[src/rtl/count_arbiter_pkg.sv]
// rtl/count_arbiter_pkg.sv - shared constants and FSM encoding for count_arbiter
package count_arbiter_pkg;

  localparam int CNT_W = 4;
  localparam int NREQ  = 2;

  typedef enum logic [1:0] {
    IDLE = 2'd0,
    RUN  = 2'd1,
    REST = 2'd2
  } state_t;

endpackage

[src/rtl/count_arbiter_count_core.sv]
// rtl/count_arbiter_count_core.sv - shared run counter with synchronous clear and increment enable
module count_core
  import count_arbiter_pkg::*;
(
  input  logic             clk,
  input  logic             rst_n,
  input  logic             clr,
  input  logic             inc,
  output logic [CNT_W-1:0] value
);

  // Clear wins over increment so the arbiter can park the counter at zero.
  always_ff @(posedge clk) begin
    if (!rst_n) begin
      value <= '0;
    end else if (clr) begin
      value <= '0;
    end else if (inc) begin
      value <= value + 1'b1;
    end
  end

endmodule

[src/rtl/count_arbiter.sv]
// rtl/count_arbiter.sv - two-requester arbiter for one shared counter; ROUND_ROBIN_EN selects round-robin ties
module count_arbiter
  import count_arbiter_pkg::*;
(
  input  logic             clk,
  input  logic             rst_n,
  input  logic             req0,
  input  logic             req1,
  input  logic [CNT_W-1:0] len0,
  input  logic [CNT_W-1:0] len1,
  output logic             gnt0,
  output logic             gnt1,
  output logic [CNT_W-1:0] cnt,
  output logic             done0,
  output logic             done1,
  output logic             busy
);

  state_t           state_q;
  state_t           state_d;
  logic             owner_q;
  logic [CNT_W-1:0] len_q;
  logic [NREQ-1:0]  req_vec;
  logic             any_req;
  logic             owner_req;
  logic             at_end;
  logic             win;
  logic             cnt_clr;
  logic             cnt_inc;
  logic             in_run;

  assign req_vec   = {req1, req0};
  assign any_req   = |req_vec;
  assign owner_req = req_vec[owner_q];
  assign at_end    = (cnt == len_q);
  assign in_run    = (state_q == RUN);

`ifdef ROUND_ROBIN_EN
  logic last_q;

  // Remember who won the last arbitration; reset value lets requester 0 take the first tie.
  always_ff @(posedge clk) begin
    if (!rst_n) begin
      last_q <= 1'b1;
    end else if (state_q == IDLE && any_req) begin
      last_q <= win;
    end
  end

  // Winner select: a lone request wins, a tie goes to whoever did not win last.
  always_comb begin
    win = 1'b0;
    if (req1 && !req0) begin
      win = 1'b1;
    end else if (req0 && req1) begin
      win = ~last_q;
    end
  end
`else
  // Winner select: a lone request wins, a tie always goes to requester 0.
  always_comb begin
    win = 1'b0;
    if (req1 && !req0) begin
      win = 1'b1;
    end
  end
`endif

  // State register plus the owner and terminal count captured at grant time.
  always_ff @(posedge clk) begin
    if (!rst_n) begin
      state_q <= IDLE;
      owner_q <= 1'b0;
      len_q   <= '0;
    end else begin
      state_q <= state_d;
      if (state_q == IDLE && any_req) begin
        owner_q <= win;
        len_q   <= win ? len1 : len0;
      end
    end
  end

  // Next state and counter control; the counter is held clear whenever no run is active.
  always_comb begin
    state_d = state_q;
    cnt_clr = 1'b1;
    cnt_inc = 1'b0;
    case (state_q)
      IDLE: begin
        if (any_req) begin
          state_d = RUN;
        end
      end
      RUN: begin
        if (!owner_req || at_end) begin
          state_d = REST;
        end else begin
          cnt_clr = 1'b0;
          cnt_inc = 1'b1;
        end
      end
      REST: begin
        state_d = IDLE;
      end
      default: begin
        state_d = IDLE;
      end
    endcase
  end

  count_core u_count_core (
    .clk   (clk),
    .rst_n (rst_n),
    .clr   (cnt_clr),
    .inc   (cnt_inc),
    .value (cnt)
  );

  // An abandoned run (owner request low) never reports done, even on its last count.
  assign gnt0  = in_run && !owner_q;
  assign gnt1  = in_run &&  owner_q;
  assign done0 = gnt0 && req0 && at_end;
  assign done1 = gnt1 && req1 && at_end;
  assign busy  = (state_q != IDLE);

endmodule

[config.mk]
export PLATFORM = asap7
export DESIGN_NAME = count_arbiter
export DESIGN_NICKNAME = d
export VERILOG_FILES = /design/src/rtl/count_arbiter_pkg.sv /design/src/rtl/count_arbiter_count_core.sv /design/src/rtl/count_arbiter.sv
export SDC_FILE = /design/constraint.sdc
export NUM_CORES = 1
export LEC_CHECK = 0
export BUFFER_PORTS_ARGS = -buffer_cell BUFx4_ASAP7_75t_R
export CAP_MARGIN = 20
export CORE_MARGIN = 1
export CORE_UTILIZATION = 53
export CORNER = BC
export CTS_CLUSTER_DIAMETER = 25
export DETAILED_ROUTE_END_ITERATION = 10
export PLACE_DENSITY = 0.82
export SLEW_MARGIN = 20
export SYNTH_ARGS = -nofsm -noshare
export SYNTH_HDL_FRONTEND = slang
export SYNTH_HIERARCHICAL = 1
export SYNTH_MINIMUM_KEEP_SIZE = 0
export SYNTH_SLANG_ARGS = --single-unit
export TNS_END_PERCENT = 10
[constraint.sdc]
# times in ps, capacitances in fF
create_clock -name clk -period 245 [get_ports clk]
set_clock_uncertainty 10 [all_clocks]
set_input_delay 24.5 -clock clk [delete_from_list [all_inputs] [get_ports clk]]
set_output_delay 24.5 -clock clk [all_outputs]
set_load 2 [all_outputs]
==> metrics.yaml, run 1 <==
drt:
  top_layer: "M5"
  drtIter0Drc: 25
  m4_length_um: 13
  vias: 864
  wirelength_um: 221
  via_per_inst: 6.128
  drt_first_pass_iters: 2
  dr_wl_m3_um: 106
  ant_nets: 0
  m2Wirelength_um: 85
  post_drt_wl_per_cell_um: 1.567
  remaining_drc_errors: 0
setup_path:
  required_ps: 211
  crit_type: "flip-flop to output pin"
  arrival_ps: 200
  cp-start-kind: "flip-flop"
  worstSetupEndpointType: "output pin"
  path_max_fanout: 7
clock_network:
  tritoncts: "done"
  cts_resized: 0
  numClockSinks: 11
  htree_levels: 1
  root_buffer: "BUFx2"
  numCtsBuffers: 3
  postCtsSetupBuffers: 0
  clk_latency_ps: 29
  clk_path_buf_depth: 2
  clk_pin_slew_ps: 16
  cts_hold_buf: 0
finish:
  final_cell_mix: "BUFx4 (20), INVx1 (11), DFFHQNx1 (11)"
  antennaDiodeCount: 0
  fin_area_um2: 14.24
  syn2layout_area_growth_pct: 26.39
  drive_above_1_share_pct: 57.80
  seqCellArea_um2: 3.208
  stdcell_count: 141
  fillers: 103
  layout_commonest_cell: "BUFx4"
  multi_input_area_um2: 6.940
  nNetsFinal: 122
placed_design:
  detailedPlacementHpwl_um: 175.9
  dpl_cell_area_um2: 13.95
  dp.cells: 137
  place.gp.congestion: 0.4859
  port_buffers: 20
sta:
  max_freq_ghz: 4.256
  fin_crit_sh_pct: 95.90
  rsz0062_at_grt: "no"
  slew_viol_final: 0
  period_needed_ps: 235.0
  tightest_slew_ps: 43.94
  tns_ps: 0
  setup-violations-final: 0
  finalHoldViolations: 0
  slew_headroom_pct: 86.27
global_routing:
  grt_pass1_wl_um: 358
  grt_start_max_net_pins: 10
  grt_use_total_pct: 6.553
  overflow: 0
  grt_pass1_vias: 849
run:
  drv_cap: 0
power_and_ir_drop:
  peakVddDrop_mv: 5.049
  p_per_area_nw_per_um2: 14210
  p_leak_nw: 9.162
die:
  start_util_pct: 57.51
  die_w_um: 6.611
  die_h_um: 6.611
  io_pins: 21
  coreArea_um2: 19.60
  rows: 16
  design.die.area_um2: 43.71
logic_synthesis:
  synth_area_um2: 11.27
  syn_inst: 87
  avgSynthCellArea_um2: 0.1295
  yosysWarnings: 33
  ys_types: 27
  synth_nets: 99
  ys_ff_latch: 11
  synth.yosys.seq_area_share_pct: 28.46
min_path:
  min_path_type: "input port to flip-flop"
run_status:
  status: "complete, no violations"
-- cells by family (layout without fill, tap and decap cells) --
family                 after synthesis  after routing  synth area share, %
AND/OR/NAND/NOR                     26             26                21.47
AO/OA/AOI/OAI                       24             24                28.59
buffers and inverters               18             40                9.961
flip-flops                          11             11                28.46
XOR/XNOR                             8              8                11.51
-- path summary, 6_finish.rpt --
check                             start               endpoint  slack, ps  cells after the start
setup / recovery  u_count_core/value[0]                  done0         10                      5
hold / removal                    rst_n                owner_q          6                      3
setup reg to reg  u_count_core/value[0]  u_count_core/value[0]         30                      7
hold reg to reg                 owner_q                owner_q         44                      2
-- synth_stat cells --
cell / count / area share (%)
OR5x1: 1 / 1.0
INVx4: 1 / 0.78
AND3x2: 4 / 3.6
OR2x2: 1 / 0.78
AOI21x1: 2 / 2.1
OA21x2: 10 / 9.1
XNOR2x1: 1 / 1.6
OR3x1: 2 / 1.6
BUFx6f: 2 / 2.6
OA31x2: 4 / 7.8
OR4x1: 3 / 2.7
INVx3: 2 / 1.3
AND3x1: 9 / 7.0
INVx1: 11 / 4.3
AO32x1: 1 / 1.0
AO21x2: 1 / 0.91
AND4x1: 1 / 0.91
NOR2x1: 1 / 0.78
AO21x1: 2 / 1.6
AO31x2: 2 / 4.1
XNOR2x2: 3 / 4.3
AND2x2: 3 / 2.3
NAND2x1: 1 / 0.78
DFFHQNx1: 11 / 28
INVx2: 2 / 1.0
OA211x2: 2 / 2.1
XOR2x2: 4 / 5.7
-- layer usage --
layer  global-route usage (%)  up-vias
M5                      3.213        0
M7                          0        -
M4                      2.157       24
M6                          0        0
M2                      13.32      446
M1                          -      345
M3                      13.25       49
-- per-stage QoR --
stage          setup WS [ps]  hold WS [ps]  utilization [%]  power, mW
4_1_cts                10.93         6.230            72.69     0.2027
2_1_floorplan          34.91         14.21                -     0.1432
6_report               10.04         6.432            72.69     0.2024
3_5_place_dp           26.07         39.59            71.21     0.1592
3_3_place_gp           31.97         38.81            71.21     0.1582
5_1_grt                5.634         5.946            72.69     0.2083
-- cell type report --
type | count | area share (%)
inverters | 16 | 5.834
clock buffers | 4 | 2.047
flip-flops and latches | 11 | 22.52
repair buffers | 20 | 14.33
well taps | 32 | 6.551
multi-input cells | 58 | 48.72
-- state kept, by name, indices dropped and copies added, names as in the netlist --
name / flops
len_q: 4
owner_q: 1
state_q: 2
u_count_core/value: 4
-- power by group --
part / internal (mW) / leakage (nW) / switching (mW)
clock network: 0.0217 / 0.174 / 0.0234
logic: 0.0430 / 7.20 / 0.0299
registers: 0.0768 / 1.79 / 0.00764
total: 0.141 / 9.16 / 0.0609
-- worst max-delay path, cell delays in order (launching register included) --
cell and delay, ps:
DFFHQNx1 54, INVx4 16, XOR2x2 27, AND4x1 31, AND3x2 22, BUFx4 18
(Power assumes the default switching activity.)
==> run 2: changes to the inputs <==
--- a/config.mk
+++ b/config.mk
@@ -13,6 +13,7 @@
 export CTS_CLUSTER_DIAMETER = 25
 export DETAILED_ROUTE_END_ITERATION = 10
 export PLACE_DENSITY = 0.82
+export RECOVER_POWER = 25
 export SLEW_MARGIN = 20
 export SYNTH_ARGS = -nofsm -noshare
 export SYNTH_HDL_FRONTEND = slang
==> metrics.yaml, run 2 (synthesis results as in run 1) <==
run_status:
  status: "complete, no violations"
min_path:
  min_path_type: "input port to flip-flop"
drt:
  ant_nets: 0
  drtIter0Drc: 25
  remaining_drc_errors: 0
  via_per_inst: 6.128
  wirelength_um: 221
  vias: 864
  drt_first_pass_iters: 2
  post_drt_wl_per_cell_um: 1.567
sta:
  tightest_slew_ps: 43.94
  slew_viol_final: 0
  setup-violations-final: 0
  tns_ps: 0
  slew_headroom_pct: 86.27
  period_needed_ps: 235.0
  finalHoldViolations: 0
  max_freq_ghz: 4.256
  fin_crit_sh_pct: 95.90
  holdWs_ps: 6.432
  rsz0062_at_grt: "no"
setup_path:
  cp-start-kind: "flip-flop"
  crit_type: "flip-flop to output pin"
  required_ps: 211
  crit_buf_inv: 2
  worstSetupEndpointType: "output pin"
  crit_chain: "INVx4, XOR2x2, AND4x1, AND3x2, BUFx4"
  critical_path.top_delay_family: "simple AND/OR/NAND/NOR gates"
  cpMaxStageDelayCell: "DFFHQNx1"
  path_max_fanout: 7
  max_stage_delay_ps: 54
  arrival_ps: 200
finish:
  nNetsFinal: 122
  final_cell_mix: "BUFx4 (20), INVx1 (12), DFFHQNx1 (11)"
  drive_above_1_share_pct: 56.88
  reg_top3: "len_q x4, u_count_core/value x4, state_q x2"
  syn2layout_area_growth_pct: 26.27
  antennaDiodeCount: 0
  layout_commonest_cell: "BUFx4"
  utilization_pct: 72.62
clock_network:
  root_buffer: "BUFx2"
  tritoncts: "done"
  clk_pin_slew_ps: 16
  clk_latency_ps: 29
  postCtsSetupBuffers: 0
  numClockSinks: 11
  cts_resized: 0
  numCtsBuffers: 3
  clk_path_buf_depth: 2
  htree_levels: 1
  cts_hold_buf: 0
die:
  start_util_pct: 57.51
  design.die.area_um2: 43.71
  io_pins: 21
  coreArea_um2: 19.60
  die_w_um: 6.611
  rows: 16
  die_h_um: 6.611
global_routing:
  overflow: 0
  grt_pass1_wl_um: 358
  grt_use_total_pct: 6.553
  grt_pass1_vias: 849
  grt_start_max_net_pins: 10
power_and_ir_drop:
  p_per_area_nw_per_um2: 14220
  p_leak_nw: 9.143
  peakVddDrop_mv: 5.049
placed_design:
  place.gp.congestion: 0.4859
  port_buffers: 20
  detailedPlacementHpwl_um: 175.9
run:
  drv_cap: 0
run 2: layout make-up:
cell class	instances	area, um^2
Multi-Input combinational cell	58	6.940
Tap cell	32	0.9331
Inverter	16	0.8165
Sequential cell	11	3.208
Timing Repair Buffer	20	2.041
Fill cell	101	5.365
Clock buffer	4	0.2916
run 2: power by group:
part,internal [mW],switching (mW)
combinational,0.0430,0.0299
sequential,0.0768,0.00764
clock,0.0217,0.0234
run 2: through the flow:
| step | cell area [um^2] | worst slack (ps) | power [mW] | cells |
|---|---|---|---|---|
| finish | 14.23 | 10.04 | 0.2024 | 141 |
| global route | 14.23 | 5.634 | 0.2083 | 141 |
| floorplan | 11.27 | 34.91 | 0.1432 | 87 |
| global placement | 13.95 | 31.97 | 0.1582 | 137 |
| detailed placement | 13.95 | 26.07 | 0.1592 | 137 |
| CTS | 14.24 | 10.93 | 0.2027 | 141 |
run 2: worst register-to-register path: cells and delay by family, from the launching register on:
family | cells | stage delay, ps
DFF | 1 | 54
xor gates and xnor gates | 1 | 27
AOI/OAI and AO/OA | 2 | 36
buffers and inverters | 2 | 30
and+or+nand+nor | 2 | 53
run 2: path summary, 6_finish.rpt:
kind,from,end,slack [ps],cells past startpoint
setup reg to reg,u_count_core/value[0],u_count_core/value[0],30,7
setup / recovery,u_count_core/value[0],done0,10,5
hold / removal,rst_n,owner_q,6,3
hold reg to reg,owner_q,owner_q,44,2
run 2: metal layers:
metal / vias to the layer above / routed length, um / global-route usage [%] / part of all wire, %
M4: 24 / 13 / 2.157 / 5.9
M5: 0 / 15 / 3.213 / 6.8
M2: 446 / 85 / 13.32 / 38
M6: 0 / 0 / 0 / 0
M1: 345 / - / - / -
M7: - / 0 / 0 / 0
M3: 49 / 106 / 13.25 / 48
==> run 3: changes to the inputs <==
--- a/config.mk
+++ b/config.mk
@@ -14,6 +14,7 @@
 export DETAILED_ROUTE_END_ITERATION = 10
 export PLACE_DENSITY = 0.82
 export RECOVER_POWER = 25
+export REMOVE_ABC_BUFFERS = 1
 export SLEW_MARGIN = 20
 export SYNTH_ARGS = -nofsm -noshare
 export SYNTH_HDL_FRONTEND = slang
==> constraint.sdc (replaced) <==
# times in ps, capacitances in fF
create_clock -name clk -period 242 [get_ports clk]
set_clock_uncertainty 10 [all_clocks]
set_input_delay 24.2 -clock clk [delete_from_list [all_inputs] [get_ports clk]]
set_output_delay 24.2 -clock clk [all_outputs]
set_load 2 [all_outputs]
==> metrics.yaml, run 3 (synthesis results as in run 1) <==
sta:
  slew_viol_final: 0
  slew_headroom_pct: 87.15
  holdWs_ps: 5.254
  tns_ps: 0
  setup_slack_ps: 9.879
  period_needed_ps: 232.1
  fin_crit_sh_pct: 95.92
  tightest_slew_ps: 41.11
  max_freq_ghz: 4.308
  rsz0062_at_grt: "no"
  finalHoldViolations: 0
  setup-violations-final: 0
setup_path:
  regToRegSetupSlack_ps: 28
  worstSetupEndpointType: "output pin"
  crit_type: "flip-flop to output pin"
  crit_start: "u_count_core/value[0]"
  r2r.worst_path.cells: 7
  r2r_start: "u_count_core/value[0]"
  cp-start-kind: "flip-flop"
  r2r-end: "u_count_core/value[0]"
  path_max_fanout: 7
  arrival_ps: 198
  required_ps: 208
clock_network:
  postCtsSetupBuffers: 0
  numCtsBuffers: 3
  clk_latency_ps: 30
  root_buffer: "BUFx2"
  cts_resized: 0
  clk_pin_slew_ps: 16
  htree_levels: 1
  tritoncts: "done"
  clk_path_buf_depth: 2
  numClockSinks: 11
  cts_hold_buf: 0
min_path:
  min_path_type: "input port to flip-flop"
  hold_path_depth: 3
  holdPathEnd: "owner_q"
  min_from: "rst_n"
finish:
  layout_commonest_cell: "BUFx4"
  syn2layout_area_growth_pct: 26.27
  final_cell_mix: "BUFx4 (20), INVx1 (12), DFFHQNx1 (11)"
  reg_top3: "len_q x4, u_count_core/value x4, state_q x2"
  drive_above_1_share_pct: 56.88
  antennaDiodeCount: 0
  nNetsFinal: 122
run:
  drv_cap: 0
run_status:
  status: "complete, no violations"
power_and_ir_drop:
  p_per_area_nw_per_um2: 14370
  peakVddDrop_mv: 4.108
  p_leak_nw: 9.143
drt:
  vias: 843
  m2Wirelength_um: 83
  dr_wl_m3_um: 93
  remaining_drc_errors: 0
  drtIter0Drc: 11
  drt_first_pass_iters: 2
  ant_nets: 0
  via_per_inst: 5.979
  m4_length_um: 17
  wirelength_um: 204
  post_drt_wl_per_cell_um: 1.447
global_routing:
  grt_pass1_vias: 847
  grt_start_max_net_pins: 10
  grt_use_total_pct: 6.531
  grt_util_m2_pct: 13.62
  m4_usage_pct: 3.137
  overflow: 0
  busiest_layer: "M2"
  grtUsagem3_pct: 12.50
  grt_pass1_wl_um: 361
die:
  design.die.area_um2: 43.71
  start_util_pct: 57.51
  rows: 16
  die_w_um: 6.611
  coreArea_um2: 19.60
  die_h_um: 6.611
  io_pins: 21
placed_design:
  detailedPlacementHpwl_um: 167.1
  place.gp.congestion: 0.5085
  dp_slack_ps: 23.83
  port_buffers: 20
[run 3: cell counts in the layout (fill, tap and decap cells not counted)]
Identical to the previous run, type by type.
[run 3: cell type report]
type	instances	area (um^2)
inverter	16	0.8165
tap	32	0.9331
timing repair buffer	20	2.041
fill	104	5.365
multi-input combinational	58	6.940
sequential	11	3.208
clock buffer	4	0.2916
[run 3: critical path, stage by stage, from the launching register on]
cell and delay (ps):
DFFHQNx1 52, INVx4 16, XOR2x2 27, AND4x1 31
AND3x2 22, BUFx4 18
[run 3: how the worst max path moves through the flow]
stage / to / cells past startpoint
6_report: done1 / 5
5_1_grt: done1 / 5
4_1_cts: done1 / 5
3_5_place_dp: u_count_core/value[0] / 7
3_3_place_gp: u_count_core/value[0] / 7
2_1_floorplan: u_count_core/value[0] / 7
[run 3: per-layer routing]
layer | vias to the layer above | share of wire (%)
M4 | 17 | 8.3
M2 | 431 | 41
M3 | 51 | 46
M6 | 0 | 0
M7 | - | 0
M1 | 344 | -
M5 | 0 | 4.9
[run 3: power breakdown]
part | total, mW | leakage (nW) | switching, mW | internal [mW]
logic | 0.0739 | 7.18 | 0.0304 | 0.0435
clock network | 0.0454 | 0.174 | 0.0235 | 0.0219
registers | 0.0852 | 1.79 | 0.00751 | 0.0777
total | 0.205 | 9.14 | 0.0614 | 0.143
[run 3: through the flow]
step	instance area [um^2]	utilization (%)	std cells	total power, mW
3_5_place_dp	13.95	71.21	137	0.1611
4_1_cts	14.24	72.69	141	0.2051
3_3_place_gp	13.95	71.21	137	0.1604
5_1_grt	14.23	72.62	141	0.2109
6_report	14.23	72.62	141	0.2045
2_1_floorplan	10.98	-	85	0.1420
